This run uses the ASAP7 PDK with modified .lib files. The gates' delay, capacitance and power values were changed, so the results differ from those of the original ASAP7. The other PDK files (.lef, .gds, wire RC) are unchanged.

<file path="src/rtl/unidade_controle_pkg.sv">
// Shared definitions for the instruction sequencer: opcodes, controller states
// and instruction field positions.
package processador_pkg;

  localparam logic [3:0] OP_0   = 4'd0;
  localparam logic [3:0] OP_1   = 4'd1;
  localparam logic [3:0] OP_2   = 4'd2;
  localparam logic [3:0] OP_3   = 4'd3;
  localparam logic [3:0] OP_4   = 4'd4;
  localparam logic [3:0] OP_5   = 4'd5;
  localparam logic [3:0] OP_IMM = 4'd6;

  localparam int unsigned OPC_MSB = 15;
  localparam int unsigned OPC_LSB = 12;
  localparam int unsigned RC_MSB  = 11;
  localparam int unsigned RC_LSB  = 8;
  localparam int unsigned RA_MSB  = 7;
  localparam int unsigned RA_LSB  = 4;
  localparam int unsigned RB_MSB  = 3;
  localparam int unsigned RB_LSB  = 0;

  typedef enum logic [2:0] {
    ST_IDLE,
    ST_DECODE,
    ST_READ,
    ST_EXEC,
    ST_WRITE
  } ctrl_state_t;

endpackage

</file>
<file path="src/rtl/unidade_controle_if.sv">
// Handshake, register-bank and ALU signals between the sequencer and datapath.
interface unidade_controle_if #(
  parameter int unsigned DATA_W = 16,
  parameter int unsigned ADDR_W = 5
);
  logic              instr_valid;
  logic [15:0]       instr;
  logic              instr_ready;
  logic [DATA_W-1:0] alu_result;
  logic [ADDR_W-1:0] reg_a;
  logic [ADDR_W-1:0] reg_b;
  logic [ADDR_W-1:0] reg_c;
  logic              reg_rw;
  logic [DATA_W-1:0] reg_dado;
  logic [4:0]        alu_codop;
  logic [DATA_W-1:0] alu_imm;
  logic              alu_sel_imm;
  logic              busy;
  logic              done;
  logic              err;

  modport master (
    input  instr_valid, instr, alu_result,
    output instr_ready, reg_a, reg_b, reg_c, reg_rw, reg_dado,
           alu_codop, alu_imm, alu_sel_imm, busy, done, err
  );

  modport slave (
    output instr_valid, instr, alu_result,
    input  instr_ready, reg_a, reg_b, reg_c, reg_rw, reg_dado,
           alu_codop, alu_imm, alu_sel_imm, busy, done, err
  );
endinterface

</file>
<file path="src/rtl/unidade_controle_decodificador.sv">
// Combinational instruction decoder. UNIDADE_CONTROLE_IMM_EN enables opcode 6
// as the immediate instruction; otherwise opcode 6 is illegal.
module decodificador_instr
  import processador_pkg::*;
#(
  parameter int unsigned DATA_W = 16,
  parameter int unsigned ADDR_W = 5
) (
  input  logic [15:0]       i_instr,
  output logic [ADDR_W-1:0] o_reg_a,
  output logic [ADDR_W-1:0] o_reg_b,
  output logic [ADDR_W-1:0] o_reg_c,
  output logic [4:0]        o_codop,
  output logic [DATA_W-1:0] o_imm,
  output logic              o_is_imm,
  output logic              o_illegal
);
  logic [3:0] w_opc;
  logic [3:0] w_ra;

  assign w_opc = i_instr[OPC_MSB:OPC_LSB];
  assign w_ra  = i_instr[RA_MSB:RA_LSB];

  always_comb begin
    o_reg_c = ADDR_W'(i_instr[RC_MSB:RC_LSB]);
    o_reg_b = ADDR_W'(i_instr[RB_MSB:RB_LSB]);
    o_codop = 5'(w_opc);
`ifdef UNIDADE_CONTROLE_IMM_EN
    o_is_imm  = (w_opc == OP_IMM);
    o_illegal = (w_opc > OP_5) && !o_is_imm;
    // Immediate form reuses the ra field as imm4, so bank port A is parked at 0
    o_reg_a   = o_is_imm ? '0 : ADDR_W'(w_ra);
    o_imm     = o_is_imm ? DATA_W'(w_ra) : '0;
`else
    o_is_imm  = 1'b0;
    o_illegal = (w_opc > OP_5);
    o_reg_a   = ADDR_W'(w_ra);
    o_imm     = '0;
`endif
  end
endmodule

</file>
<file path="src/rtl/unidade_controle.sv">
// Multi-cycle sequencer: IDLE -> DECODE -> READ -> EXEC -> WRITE, one instruction
// at a time. UNIDADE_CONTROLE_IMM_EN (see decoder) enables the immediate opcode.
module unidade_controle
  import processador_pkg::*;
#(
  parameter int unsigned DATA_W = 16,
  parameter int unsigned ADDR_W = 5
) (
  input logic              clk,
  input logic              rst,
  unidade_controle_if.master bus
);
  ctrl_state_t       r_state;
  ctrl_state_t       w_next;
  logic [15:0]       r_ir;
  logic              r_err;
  logic [DATA_W-1:0] r_dado;

  logic [ADDR_W-1:0] w_reg_a;
  logic [ADDR_W-1:0] w_reg_b;
  logic [ADDR_W-1:0] w_reg_c;
  logic [4:0]        w_codop;
  logic [DATA_W-1:0] w_imm;
  logic              w_is_imm;
  logic              w_illegal;

  // Decoded fields come straight from ir, so they hold until the next accept
  decodificador_instr #(
    .DATA_W(DATA_W),
    .ADDR_W(ADDR_W)
  ) u_dec (
    .i_instr  (r_ir),
    .o_reg_a  (w_reg_a),
    .o_reg_b  (w_reg_b),
    .o_reg_c  (w_reg_c),
    .o_codop  (w_codop),
    .o_imm    (w_imm),
    .o_is_imm (w_is_imm),
    .o_illegal(w_illegal)
  );

  always_ff @(posedge clk) begin
    if (rst) begin
      r_state <= ST_IDLE;
      r_ir    <= '0;
      r_err   <= 1'b0;
      r_dado  <= '0;
    end else begin
      r_state <= w_next;
      r_err   <= (r_state == ST_DECODE) && w_illegal;
      if ((r_state == ST_IDLE) && bus.instr_valid) r_ir <= bus.instr;
      if (r_state == ST_WRITE) r_dado <= bus.alu_result;
    end
  end

  always_comb begin
    w_next          = r_state;
    bus.instr_ready = 1'b0;
    bus.busy        = 1'b1;
    bus.reg_rw      = 1'b0;
    bus.done        = 1'b0;
    bus.reg_dado    = r_dado;
    case (r_state)
      ST_IDLE: begin
        bus.instr_ready = 1'b1;
        bus.busy        = 1'b0;
        if (bus.instr_valid) w_next = ST_DECODE;
      end
      ST_DECODE: w_next = w_illegal ? ST_IDLE : ST_READ;
      ST_READ:   w_next = ST_EXEC;
      ST_EXEC:   w_next = ST_WRITE;
      ST_WRITE: begin
        bus.reg_rw   = 1'b1;
        bus.done     = 1'b1;
        bus.reg_dado = bus.alu_result;
        w_next       = ST_IDLE;
      end
      default:   w_next = ST_IDLE;
    endcase
  end

  assign bus.err         = r_err;
  assign bus.reg_a       = w_reg_a;
  assign bus.reg_b       = w_reg_b;
  assign bus.reg_c       = w_reg_c;
  assign bus.alu_codop   = w_codop;
  assign bus.alu_imm     = w_imm;
  assign bus.alu_sel_imm = w_is_imm;
endmodule

</file>
<file path="src/flat_wrapper.sv">
// flat-port wrapper written by rule: the top's interface ports become plain ports
module unidade_controle_flat import processador_pkg::*;
#(
  parameter int unsigned DATA_W = 16,
  parameter int unsigned ADDR_W = 5
)
  (clk, rst, bus_instr_valid, bus_instr, bus_alu_result, bus_instr_ready, bus_reg_a, bus_reg_b, bus_reg_c, bus_reg_rw, bus_reg_dado, bus_alu_codop, bus_alu_imm, bus_alu_sel_imm, bus_busy, bus_done, bus_err);
  unidade_controle_if #(.DATA_W(DATA_W), .ADDR_W(ADDR_W)) bus_i ();
  input logic clk;
  input logic rst;
  input wire logic [$bits(bus_i.instr_valid)-1:0] bus_instr_valid;
  input wire logic [$bits(bus_i.instr)-1:0] bus_instr;
  input wire logic [$bits(bus_i.alu_result)-1:0] bus_alu_result;
  output wire logic [$bits(bus_i.instr_ready)-1:0] bus_instr_ready;
  output wire logic [$bits(bus_i.reg_a)-1:0] bus_reg_a;
  output wire logic [$bits(bus_i.reg_b)-1:0] bus_reg_b;
  output wire logic [$bits(bus_i.reg_c)-1:0] bus_reg_c;
  output wire logic [$bits(bus_i.reg_rw)-1:0] bus_reg_rw;
  output wire logic [$bits(bus_i.reg_dado)-1:0] bus_reg_dado;
  output wire logic [$bits(bus_i.alu_codop)-1:0] bus_alu_codop;
  output wire logic [$bits(bus_i.alu_imm)-1:0] bus_alu_imm;
  output wire logic [$bits(bus_i.alu_sel_imm)-1:0] bus_alu_sel_imm;
  output wire logic [$bits(bus_i.busy)-1:0] bus_busy;
  output wire logic [$bits(bus_i.done)-1:0] bus_done;
  output wire logic [$bits(bus_i.err)-1:0] bus_err;
  assign bus_i.instr_valid = bus_instr_valid;
  assign bus_i.instr = bus_instr;
  assign bus_i.alu_result = bus_alu_result;
  assign bus_instr_ready = bus_i.instr_ready;
  assign bus_reg_a = bus_i.reg_a;
  assign bus_reg_b = bus_i.reg_b;
  assign bus_reg_c = bus_i.reg_c;
  assign bus_reg_rw = bus_i.reg_rw;
  assign bus_reg_dado = bus_i.reg_dado;
  assign bus_alu_codop = bus_i.alu_codop;
  assign bus_alu_imm = bus_i.alu_imm;
  assign bus_alu_sel_imm = bus_i.alu_sel_imm;
  assign bus_busy = bus_i.busy;
  assign bus_done = bus_i.done;
  assign bus_err = bus_i.err;
  unidade_controle #(.DATA_W(DATA_W), .ADDR_W(ADDR_W)) u_core (.clk(clk), .rst(rst), .bus(bus_i));
endmodule
</file>
<file path="config.mk">
export PLATFORM = asap7
export DESIGN_NAME = unidade_controle_flat
export DESIGN_NICKNAME = d
export VERILOG_FILES = /design/src/rtl/unidade_controle_pkg.sv /design/src/rtl/unidade_controle_if.sv /design/src/rtl/unidade_controle_decodificador.sv /design/src/rtl/unidade_controle.sv /design/src/flat_wrapper.sv
export SDC_FILE = /design/constraint.sdc
export NUM_CORES = 1
export LEC_CHECK = 0
export ABC_AREA = 1
export BC_NLDM_LIB_FILES = /design/modified/asap7sc7p5t_AO_RVT_FF_nldm_211120.lib /design/modified/asap7sc7p5t_INVBUF_RVT_FF_nldm_220122.lib /design/modified/asap7sc7p5t_OA_RVT_FF_nldm_211120.lib /design/modified/asap7sc7p5t_SIMPLE_RVT_FF_nldm_211120.lib /design/modified/asap7sc7p5t_SEQ_RVT_FF_nldm_220123.lib
export BUFFER_PORTS_ARGS = -buffer_cell BUFx4_ASAP7_75t_R
export CAP_MARGIN = 20
export CORE_MARGIN = 1
export CORE_UTILIZATION = 42
export CORNER = BC
export CTS_CLUSTER_SIZE = 24
export DETAILED_ROUTE_END_ITERATION = 10
export PLACE_DENSITY = 0.74
export SETUP_SLACK_MARGIN = 20.0
export SYNTH_ARGS = -nofsm -noshare
export SYNTH_HDL_FRONTEND = slang
export SYNTH_SLANG_ARGS = --single-unit
</file>
<file path="constraint.sdc">
# times in ps, capacitances in fF
create_clock -name clk -period 180 [get_ports clk]
set_clock_uncertainty 15 [all_clocks]
set_input_delay 36 -clock clk [delete_from_list [all_inputs] [get_ports clk]]
set_output_delay 36 -clock clk [all_outputs]
set_load 10 [all_outputs]
</file>
<file path="asap7_excerpts/config.mk">
# Excerpt of asap7/config.mk
# A value set with ?= is a default, which the design's own settings replace.
export DONT_USE_CELLS          = *x1p*_ASAP7* *xp*_ASAP7*
export DONT_USE_CELLS          += SDF* ICG*
export MIN_ROUTING_LAYER       ?= M2
export MIN_CLK_ROUTING_LAYER   ?= M4
export MAX_ROUTING_LAYER       ?= M7
</file>
<file path="asap7_excerpts/tech.lef">
# Excerpt of asap7/lef/asap7_tech_1x_201209.lef
LAYER M2
  TYPE ROUTING ;
  DIRECTION HORIZONTAL ;
  WIDTH 0.018 ;
  PITCH 0.045 0.036 ;
END M2
LAYER M3
  TYPE ROUTING ;
  DIRECTION VERTICAL ;
  PITCH 0.036 ;
  WIDTH 0.018 ;
END M3
LAYER M4
  TYPE ROUTING ;
  DIRECTION HORIZONTAL ;
  PITCH 0.048 ;
  WIDTH 0.024 ;
END M4
LAYER M5
  TYPE ROUTING ;
  DIRECTION VERTICAL ;
  PITCH 0.048 ;
  WIDTH 0.024 ;
END M5
LAYER M6
  TYPE ROUTING ;
  DIRECTION HORIZONTAL ;
  PITCH 0.064 ;
  WIDTH 0.032 ;
END M6
LAYER M7
  TYPE ROUTING ;
  DIRECTION VERTICAL ;
  PITCH 0.064 ;
  WIDTH 0.032 ;
  TYPE ROUTING ;
  DIRECTION VERTICAL ;
END M7
# Excerpt of asap7/lef/asap7sc7p5t_28_R_1x_220121a.lef
SITE asap7sc7p5t
  CLASS CORE ;
  SIZE 0.054 BY 0.270 ;
END asap7sc7p5t
</file>
<file path="asap7_excerpts/setRC.tcl">
# Excerpt of asap7/setRC.tcl
# kohm/um and fF/um, for estimates until the routed wires are extracted.
set_layer_rc -layer M2 -resistance 4.62311E-02 -capacitance 1.84542E-01
set_layer_rc -layer M3 -resistance 3.63251E-02 -capacitance 1.53955E-01
set_layer_rc -layer M4 -resistance 2.03083E-02 -capacitance 1.89434E-01
set_layer_rc -layer M5 -resistance 1.93005E-02 -capacitance 1.71593E-01
set_layer_rc -layer M6 -resistance 1.18619E-02 -capacitance 1.76146E-01
set_layer_rc -layer M7 -resistance 1.25311E-02 -capacitance 1.47030E-01
set_wire_rc -signal -resistance 3.23151E-02 -capacitance 1.73323E-01
set_wire_rc -clock -resistance 5.13971E-02 -capacitance 1.44549E-01
</file>
<file path="asap7_excerpts/modified/cells.lib">
/* modified .lib (not the original values) */
/* Excerpt of the modified library that the flow read. It holds, for a selection of cell families,
   the type with the most instances after synthesis. Some cells of the worst setup path after
   synthesis are included. Some of that path's arcs have their delay table, with only the index
   points near the path's slews and loads. The other tables are samples, cut to their first index
   points. All files have the units and conditions of the first. Other cells, attributes and tables
   are omitted. */
/* /design/modified/asap7sc7p5t_AO_RVT_FF_nldm_211120.lib (modified) */
library (asap7sc7p5t_AO_RVT_FF_nldm_211120) {
  delay_model : table_lookup;
  capacitive_load_unit (1,ff);
  leakage_power_unit : "1pW";
  time_unit : "1ps";
  voltage_unit : "1V";
  nom_voltage : 0.77;
  lu_table_template (delay_template_7x7_x1) {
    variable_1 : input_net_transition;
    variable_2 : total_output_net_capacitance;
  }
  power_lut_template (power_template_7x7_x1) {
    variable_1 : input_transition_time;
    variable_2 : total_output_net_capacitance;
  }
  cell (AOI21x1_ASAP7_75t_R) {
    area : 0.11664;
    leakage_power () {
      value : 42.0122;
    }
    pin (Y) {
      direction : output;
      function : "(!A1 * !B) + (!A2 * !B)";
      timing () {
        related_pin : "A1";
        timing_sense : negative_unate;
        timing_type : combinational;
        cell_rise (delay_template_7x7_x1) {
          index_1 ("5, 10");
          index_2 ("0.36, 0.72");
          values ( \
            "4.23738, 4.9731", \
            "4.90493, 5.72283" \
          );
        }
      }
      internal_power () {
        related_pin : "B";
        when : "(!A1 * !A2)";
        rise_power (power_template_7x7_x1) {
          index_1 ("5, 10, 20");
          index_2 ("0.36, 0.72, 1.44");
          values ( \
            "0.344288, 0.349357, 0.354625", \
            "0.338494, 0.341306, 0.346267", \
            "0.342994, 0.344, 0.345805" \
          );
        }
      }
    }
    pin (A1) {
      direction : input;
      capacitance : 1.42576;
      rise_capacitance : 1.40677;
      fall_capacitance : 1.42576;
    }
    pin (A2) {
      direction : input;
      capacitance : 1.25324;
      rise_capacitance : 1.25217;
      fall_capacitance : 1.25324;
    }
    pin (B) {
      direction : input;
      capacitance : 1.42786;
      rise_capacitance : 1.42786;
      fall_capacitance : 1.425;
    }
  }
}
/* /design/modified/asap7sc7p5t_INVBUF_RVT_FF_nldm_220122.lib (modified) */
library (asap7sc7p5t_INVBUF_RVT_FF_nldm_211120) {
  lu_table_template (delay_template_7x7_x1) {
    variable_1 : input_net_transition;
    variable_2 : total_output_net_capacitance;
  }
  cell (BUFx2_ASAP7_75t_R) {
    area : 0.0729;
    leakage_power () {
      value : 65.2339;
    }
    pin (Y) {
      direction : output;
      function : "A";
    }
    pin (A) {
      direction : input;
      capacitance : 0.69245;
      rise_capacitance : 0.69245;
      fall_capacitance : 0.692047;
    }
  }
  cell (BUFx3_ASAP7_75t_R) {
    area : 0.08748;
    pin (Y) {
      direction : output;
      function : "A";
      timing () {
        related_pin : "A";
        timing_sense : positive_unate;
        timing_type : combinational;
        cell_rise (delay_template_7x7_x1) {
          index_1 ("20, 40");
          index_2 ("11.52, 23.04");
          values ( \
            "19.2439, 26.9594", \
            "22.0627, 29.744" \
          );
        }
      }
    }
    pin (A) {
      direction : input;
      capacitance : 0.832216;
      rise_capacitance : 0.832039;
      fall_capacitance : 0.832216;
    }
  }
  cell (INVx1_ASAP7_75t_R) {
    area : 0.04374;
    leakage_power () {
      value : 31.9639;
    }
    pin (Y) {
      direction : output;
      function : "!A";
      timing () {
        related_pin : "A";
        timing_sense : negative_unate;
        timing_type : combinational;
        cell_fall (delay_template_7x7_x1) {
          index_1 ("10, 20, 40, 80");
          index_2 ("5.76, 11.52");
          values ( \
            "19.0531, 33.131", \
            "22.5242, 36.5015", \
            "28.8849, 43.3613", \
            "37.7645, 56.2171" \
          );
        }
      }
    }
    pin (A) {
      direction : input;
      capacitance : 0.827296;
      rise_capacitance : 0.82725;
      fall_capacitance : 0.827296;
    }
  }
}
/* /design/modified/asap7sc7p5t_OA_RVT_FF_nldm_211120.lib (modified) */
library (asap7sc7p5t_OA_RVT_FF_nldm_211120) {
  lu_table_template (delay_template_7x7_x1) {
    variable_1 : input_net_transition;
    variable_2 : total_output_net_capacitance;
  }
  cell (OAI21x1_ASAP7_75t_R) {
    area : 0.11664;
    leakage_power () {
      value : 56.7763;
    }
    pin (Y) {
      direction : output;
      function : "(!A1 * !A2) + (!B)";
      timing () {
        related_pin : "A1";
        timing_sense : negative_unate;
        timing_type : combinational;
        cell_rise (delay_template_7x7_x1) {
          index_1 ("5, 10, 20");
          index_2 ("0.72, 1.44, 2.88");
          values ( \
            "6.55673, 8.20443, 11.3924", \
            "7.85139, 9.47324, 12.671", \
            "10.012, 12.0181, 15.4434" \
          );
        }
      }
    }
    pin (A1) {
      direction : input;
      capacitance : 1.21443;
      rise_capacitance : 1.21443;
      fall_capacitance : 1.20042;
    }
    pin (A2) {
      direction : input;
      capacitance : 1.05734;
      rise_capacitance : 1.05606;
      fall_capacitance : 1.05734;
    }
    pin (B) {
      direction : input;
      capacitance : 1.35131;
      rise_capacitance : 1.3507;
      fall_capacitance : 1.35131;
    }
  }
}
/* /design/modified/asap7sc7p5t_SIMPLE_RVT_FF_nldm_211120.lib (modified) */
library (asap7sc7p5t_SIMPLE_RVT_FF_nldm_250407) {
  lu_table_template (delay_template_7x7) {
    variable_1 : input_net_transition;
    variable_2 : total_output_net_capacitance;
  }
  power_lut_template (power_template_7x7) {
    variable_1 : input_transition_time;
    variable_2 : total_output_net_capacitance;
  }
  cell (AND2x4_ASAP7_75t_R) {
    area : 0.1458;
    cell_leakage_power : 127.948;
    leakage_power () {
      value : 127.948;
    }
    pin (Y) {
      direction : output;
      function : "(A * B)";
      timing () {
        related_pin : "A";
        timing_sense : positive_unate;
        timing_type : combinational;
        cell_rise (delay_template_7x7) {
          index_1 ("5, 10, 20");
          index_2 ("2.88, 5.76, 11.52");
          values ( \
            "10.053, 11.8269, 14.8888", \
            "10.745, 12.5193, 15.5827", \
            "11.9531, 13.7379, 16.8233" \
          );
        }
      }
    }
    pin (A) {
      direction : input;
      capacitance : 1.33138;
      rise_capacitance : 1.33138;
      fall_capacitance : 1.3047;
    }
    pin (B) {
      direction : input;
      capacitance : 1.28301;
      rise_capacitance : 1.28074;
      fall_capacitance : 1.28301;
    }
  }
  cell (NAND2x1_ASAP7_75t_R) {
    area : 0.08748;
    cell_leakage_power : 37.9719;
    leakage_power () {
      value : 37.9719;
    }
    pin (Y) {
      direction : output;
      function : "(!A) + (!B)";
      internal_power () {
        related_pin : "B";
        rise_power (power_template_7x7) {
          index_1 ("5, 10, 20");
          index_2 ("0.72, 1.44, 2.88");
          values ( \
            "0.274532, 0.300152, 0.323594", \
            "0.250389, 0.272617, 0.298472", \
            "0.241854, 0.255152, 0.272991" \
          );
        }
      }
    }
    pin (A) {
      direction : input;
      capacitance : 1.32715;
      rise_capacitance : 1.32715;
      fall_capacitance : 1.28573;
    }
    pin (B) {
      direction : input;
      capacitance : 1.32908;
      rise_capacitance : 1.3271;
      fall_capacitance : 1.32908;
    }
  }
  cell (NAND3x2_ASAP7_75t_R) {
    area : 0.2916;
    pin (Y) {
      direction : output;
      function : "(!A) + (!B) + (!C)";
      timing () {
        related_pin : "C";
        timing_sense : negative_unate;
        timing_type : combinational;
        cell_rise (delay_template_7x7) {
          index_1 ("40, 80");
          index_2 ("5.76, 11.52");
          values ( \
            "22.9091, 29.4006", \
            "30.9748, 39.2866" \
          );
        }
      }
    }
    pin (A) {
      direction : input;
      capacitance : 3.55605;
      rise_capacitance : 3.54358;
      fall_capacitance : 3.55605;
    }
    pin (B) {
      direction : input;
      capacitance : 3.46976;
      rise_capacitance : 3.46976;
      fall_capacitance : 3.35934;
    }
    pin (C) {
      direction : input;
      capacitance : 3.21928;
      rise_capacitance : 3.21928;
      fall_capacitance : 3.09964;
    }
  }
  cell (TIELOx1_ASAP7_75t_R) {
    area : 0.04374;
    cell_leakage_power : 1.52608;
    leakage_power () {
      value : 1.52608;
    }
    pin (L) {
      direction : output;
      function : "0";
    }
  }
}
/* /design/modified/asap7sc7p5t_SEQ_RVT_FF_nldm_220123.lib (modified) */
library (asap7sc7p5t_SEQ_RVT_FF_nldm_220123) {
  lu_table_template (delay_template_7x7) {
    variable_1 : input_net_transition;
    variable_2 : total_output_net_capacitance;
  }
  power_lut_template (passive_power_template_7x1) {
    variable_1 : input_transition_time;
  }
  cell (DFFHQNx1_ASAP7_75t_R) {
    area : 0.2916;
    leakage_power () {
      value : 152.205;
    }
    pin (QN) {
      direction : output;
      function : "IQN";
      timing () {
        related_pin : "CLK";
        timing_sense : non_unate;
        timing_type : rising_edge;
        cell_fall (delay_template_7x7) {
          index_1 ("5, 10, 20");
          index_2 ("5.76, 11.52");
          values ( \
            "51.9383, 67.1592", \
            "53.5126, 68.7184", \
            "56.3068, 71.5438" \
          );
        }
      }
    }
    pin (CLK) {
      direction : input;
      capacitance : 0.51157;
      rise_capacitance : 0.5071;
      fall_capacitance : 0.51157;
      internal_power () {
        when : "(!D * !QN)";
        fall_power (passive_power_template_7x1) {
          index_1 ("5, 10");
          values ( \
            "0.832129, 0.825412" \
          );
        }
      }
    }
    pin (D) {
      direction : input;
      capacitance : 0.608923;
      rise_capacitance : 0.608923;
      fall_capacitance : 0.606871;
    }
    ff (IQN,IQNN) {
      clocked_on : "CLK";
      next_state : "!D";
    }
  }
}
</file>
(results with the modified .lib)
Word level (Yosys, flattened, before mapping) --
Cells that the tools add are included.
Word-level totals: flip-flop bits (word level) 36, output and inout port bits 58, input port bits 35, word-level logic and storage cells 20
Operators by class: reduce and logical (&&, ||, !) cells 3, order comparisons 1, equal/unequal tests 5, muxes and demuxes 7
Operator list (number):
- 2-to-1 mux 16 bit | 1
- case mux 3 bit (4 select lines) | 1
- == test 3 x 2 -> 1 bit (second input constant) | 2
- greater-than comparator 4 x 3 -> 1 bit (second input constant) | 1
- == test 3 x 1 -> 1 bit (second input constant) | 1
- == test 3 bit (second input constant) | 1
- zero test 3 bit | 1
- 2-to-1 mux 1 bit | 3
- 2-to-1 mux 3 bit | 1
- logical AND 1 bit | 2
- 2-to-1 mux 2 bit | 1
- != test 2 bit (second input constant) | 1

Logic depth before layout (Yosys ltp) --
depth after elaboration 3, mapped depth 6, gate-level depth less buffers 4

Cells and area by module --
Synthesis repeated with hierarchy kept, for this count alone.
Unflattened totals: cell total of the unflattened synthesis 236, area total of the unflattened synthesis 29.204 um^2
Modules (own cells, without submodules):
- unidade_controle | area each 26.361 um^2, instances 1, cells each 197, sequential area each 10.498 um^2
- decodificador_instr | area each 2.843 um^2, instances 1, cells each 39, sequential area each 0.000 um^2

Least setup slack after synthesis --
OpenSTA, ideal clock, no wires.
path type reg2out, start point reg u_core.r_state[2], end point out bus_instr_ready, arrival time 158.9 ps, buffers on the path 1, path slack -29.9 ps, cell stages (with the launch flop) 4, data required time 129.0 ps, cell sequence DFFHQNx1 NAND3x2 BUFx3 INVx1
Between the ends: longest elaborated chain between the ends 2
Ends and longest elaborated chain:
- start: declaration | RTL line unidade_controle.sv:13 | ctrl_state_t r_state;
- start signal: assignment | RTL line unidade_controle.sv:49 | r_state <= w_next;
- zero test 3 bit | RTL line unidade_controle.sv:63 | case (r_state)
- 2-to-1 mux 1 bit | RTL line unidade_controle.sv:63
- end: declaration | RTL line flat_wrapper.sv:14 | output wire logic [$bits(bus_i.instr_ready)-1:0] bus_instr_ready;
Every way passes these cells.

Worst setup path in the final report --
start point reg u_core.r_state[2], end point out bus_reg_dado[11]
Between the ends: longest elaborated chain between the ends 2
Ends and longest elaborated chain:
- == test 3 bit | RTL line unidade_controle.sv:63
- 2-to-1 mux 16 bit | RTL line unidade_controle.sv:63
- end: declaration | RTL line flat_wrapper.sv:19 | output wire logic [$bits(bus_i.reg_dado)-1:0] bus_reg_dado;
Every way passes these cells.

Cells and area after synthesis, for the excerpt's cell types --
Instances and area:
- NAND2x1 | number 41, area 3.587 um^2
- DFFHQNx1 | number 36, area 10.498 um^2
- AOI21x1 | number 33, area 3.849 um^2
- BUFx2 | number 29, area 2.114 um^2
- INVx1 | number 22, area 0.962 um^2
- OAI21x1 | number 16, area 1.866 um^2
- AND2x4 | number 2, area 0.292 um^2
- BUFx3 | number 2, area 0.175 um^2
- NAND3x2 | number 1, area 0.292 um^2
- TIELOx1 | number 1, area 0.044 um^2
- other types (10) | number 37, area 4.359 um^2
- all cells | number 220, area 28.037 um^2

Worst setup path after synthesis, arc by arc --
OpenSTA, ideal clock, no wires.
Launch: path type reg2out, launch clock arrival 0.0 ps
Arcs:
- DFFHQNx1 | pins CLK to QN, edges rise to fall, input transition 0.0 ps, fanout 6, output load 10.64 fF, cell delay 63.3 ps
- NAND3x2 | pins C to Y, edges fall to rise, input transition 62.5 ps, fanout 9, output load 9.28 fF, cell delay 32.0 ps
- BUFx3 | pins A to Y, edges rise to rise, input transition 38.3 ps, fanout 10, output load 19.28 fF, cell delay 27.0 ps
- INVx1 | pins A to Y, edges rise to fall, input transition 31.3 ps, fanout 1, output load 10.00 fF, cell delay 36.6 ps
End of the path: arrival time 158.9 ps, data required time 129.0 ps, path slack -29.9 ps

(results with the modified .lib)
==> flow_metrics.env <==
export IMPL_worstSkewPairLatency_ps=29
export IMPL_diodes=0
export IMPL_outcome="finished with violations"
export IMPL_yosys_warnings=1
export IMPL_timing_rr_start="u_core.r_state[2]"
export IMPL_viasPerCell=5.46
export IMPL_min_delay_start="bus_instr[7]"
export IMPL_synth_top_area_frac=0.374
export IMPL_rows=29
export IMPL_peakVddDrop_v=0.00495
export IMPL_wl_per_cell_um=1.44
export IMPL_fillers=318
export IMPL_fin_ws_ps=-22.8
export IMPL_drc=0
export IMPL_rr_worst_depth=7
export IMPL_cts_root_buf="BUFx2"
export IMPL_ys_seq_elements=36
export IMPL_async_flop_share=0
export IMPL_overflow=0
export IMPL_hp_class="in -> reg"
export IMPL_violations="negative setup slack"
export IMPL_final_nets=362
export IMPL_routed_wl_um=554
export IMPL_path_max_fanout=4
export IMPL_die_area_sq_um=103
export IMPL_whs_path_depth=3
export IMPL_numCtsBuffers=5
export IMPL_worst_slew_pin_slew_ps=77.7
export IMPL_drtAntennaViolNets=0
export IMPL_synthMostInstantiatedCell="NAND2x1"
export IMPL_p_per_area_nw_per_um2=18300
export IMPL_p_total_uw=795
export IMPL_multi_input_area_sq_um=15.7
export IMPL_maxSlewViolCount=0
export IMPL_relSlewSlack=0.757
export IMPL_dieWidth_um=10.2
export IMPL_crit_slowest_cell="DFFHQNx2"
export IMPL_endpoint_kind="primary output"
export IMPL_ys_types=20
export IMPL_ys_top_cells_by_count="41 x NAND2x1, 36 x DFFHQNx1, 33 x AOI21x1, 29 x BUFx2, 22 x INVx1"
export IMPL_cts_tree="done"
export IMPL_die_h_um=10.2
export IMPL_max_freq_ghz=4.93
export IMPL_start_util=0.442
export IMPL_clock_sinks=36
export IMPL_synth_flop_cell="DFFHQNx1"
export IMPL_start_kind="register"
export IMPL_netlist_area_sq_um=28.0
export IMPL_hold_viol=0
export IMPL_coreArea_sq_um=63.4
export IMPL_synth_top_cell_by_area="DFFHQNx1"
export IMPL_critPathArrivalTime_ps=152
export IMPL_grt_usage=0.0680
export IMPL_hold_end="u_core.r_ir[7]"
export IMPL_grt_pass1_vias=2171
export IMPL_reg2reg_to="u_core.r_ir[6]"
export IMPL_cap_violations=0
export IMPL_yosysSeqAreaShare=0.374
export IMPL_timing_hold_ws_ps=2.11
export IMPL_io_pins=93
export IMPL_required_ps=129
export IMPL_routabilityCongestion=0.511
export IMPL_via_count=2109
export IMPL_cts_path_max_buffers=2
export IMPL_avgSynthCellArea_sq_um=0.127
export IMPL_period_needed_ps=203
export IMPL_htreeDepth=2
export IMPL_port_buffers=71
export IMPL_fin_setup_tns_ps=-371
export IMPL_clk_pin_slew_ps=18
export IMPL_dr_pass1_iters=2
export IMPL_cpMostUsedCell="NAND2x2"
export IMPL_drive_above_1_share=0.604
export IMPL_dp_hpwl_um=413
export IMPL_regArea_sq_um=10.5
export IMPL_post_route_period_util=1.13
export IMPL_rsz0062_at_grt="yes"
export IMPL_final_setup_viol_count=20
export IMPL_critPathMaxStageDelay_ps=55
export IMPL_crit_chain="INVx6 -> AND2x4 -> BUFx3 -> NAND2x2 -> NAND2x2 -> BUFx4f"
export IMPL_r2r_slack_ps=17
export IMPL_area_growth_pct=54.8
export IMPL_grt_pass1_wl_um=889
export IMPL_grt_start_max_net_pins=22
export IMPL_drtIter0Drc=13
export IMPL_synthCells=220
export IMPL_worstSetupPathType="reg -> out"
export IMPL_leakagePower_uw=0.0239
export IMPL_yosys_top_cells_area="DFFHQNx1 37%, AOI21x1 14%, NAND2x1 13%"
[worst max-delay path by stage]
stage                      startpoint                to  slack (ps)  depth (start not counted)
floorplan           u_core.r_state[2]  bus_reg_dado[10]          -7                          6
global placement    u_core.r_state[2]  bus_reg_dado[15]           7                          5
detailed placement  u_core.r_state[2]  bus_reg_dado[10]           6                          5
CTS                 u_core.r_state[2]  bus_reg_dado[11]         -23                          6
global route        u_core.r_state[2]  bus_reg_dado[10]         -29                          6
finish              u_core.r_state[2]  bus_reg_dado[11]         -23                          6
[cell usage in the layout, fill, tap and decap left out]
cell type and n:
OA21x2 1, BUFx2 21, INVx6 1, BUFx4f 6, NAND3x2 1, BUFx6f 22, AND4x1 1, NAND2x1 3
OA211x2 1, TIELOx1 21, BUFx8 1, BUFx4 49, INVx2 1, NAND2x2 47, AND2x2 1, BUFx3 19
OAI21x1 16, BUFx12f 4, AND4x2 1, AND3x1 2, DFFHQNx2 3, DFFHQNx1 33, AND2x4 2, INVx1 21
INVx3 1, AOI21x1 33, AO21x2 16
[worst max-delay path: cells and delay by family (launching register included)]
family        cells  cell delay (ps)
simple gates      3               29
buf+inv           3               36
flops             1               55
[report_power, final]
part           internal, uW  switching, uW  leakage (uW)
Combinational          79.5            195        0.0174
Clock                  52.1           98.9      0.000342
Sequential              364           5.50       0.00609
[kinds of logic (layout without fill, tap and decap cells)]
family,Yosys count,count (layout),synth area share
AO/OA/AOI/OAI,67,67,0.262
AND/OR/NAND/NOR,58,58,0.212
buffers and inverters,58,146,0.150
flip-flops,36,36,0.374
other,1,21,0.00156
[what timing repair did]
| item | in CTS | in global routing |
|---|---|---|
| hold buffers | 0 | 14 |
| setup buffers | 11 | 5 |
| gates resized for setup | 66 | 26 |
| endpoints found under the hold margin | 0 | 14 |
| endpoints found under the setup margin | 20 | 39 |
| pin swaps | 15 | 21 |
| cloned | 0 | 1 |
[per-layer routing]
metal / up-vias / global-route usage / routed length, um
M7: - / 0 / 0
M3: 133 / 0.131 / 261
M1: 867 / - / -
M5: 0 / 0.0306 / 36
M2: 1066 / 0.122 / 174
M6: 0 / 0 / 0
M4: 43 / 0.0524 / 82
[state kept, by name, summed over array words and instances (netlist names)]
| register | flops |
|---|---|
| u_core.bus.err | 1 |
| u_core.r_dado | 16 |
| u_core.r_ir | 16 |
| u_core.r_state | 3 |
[through the flow]
step / area (sq um) / setup WS (ps) / instances / util
after global placement: 37.1 / 6.86 / 347 / 0.585
after detailed placement: 37.1 / 6.05 / 347 / 0.585
after global routing: 43.4 / -28.5 / 386 / 0.684
after CTS: 40.6 / -23.0 / 366 / 0.640
after floorplan: 29.9 / -6.82 / 240 / -
final: 43.4 / -22.8 / 386 / 0.684
[layout make-up]
cell class,count,area share
clock buffer,8,0.0158
inverter,24,0.0269
multi-input combinational,125,0.363
sequential,36,0.243
tap,58,0.0390
tie,21,0.0212
timing repair buffer,114,0.291
No activity file was read; power rests on OpenSTA's default activity.
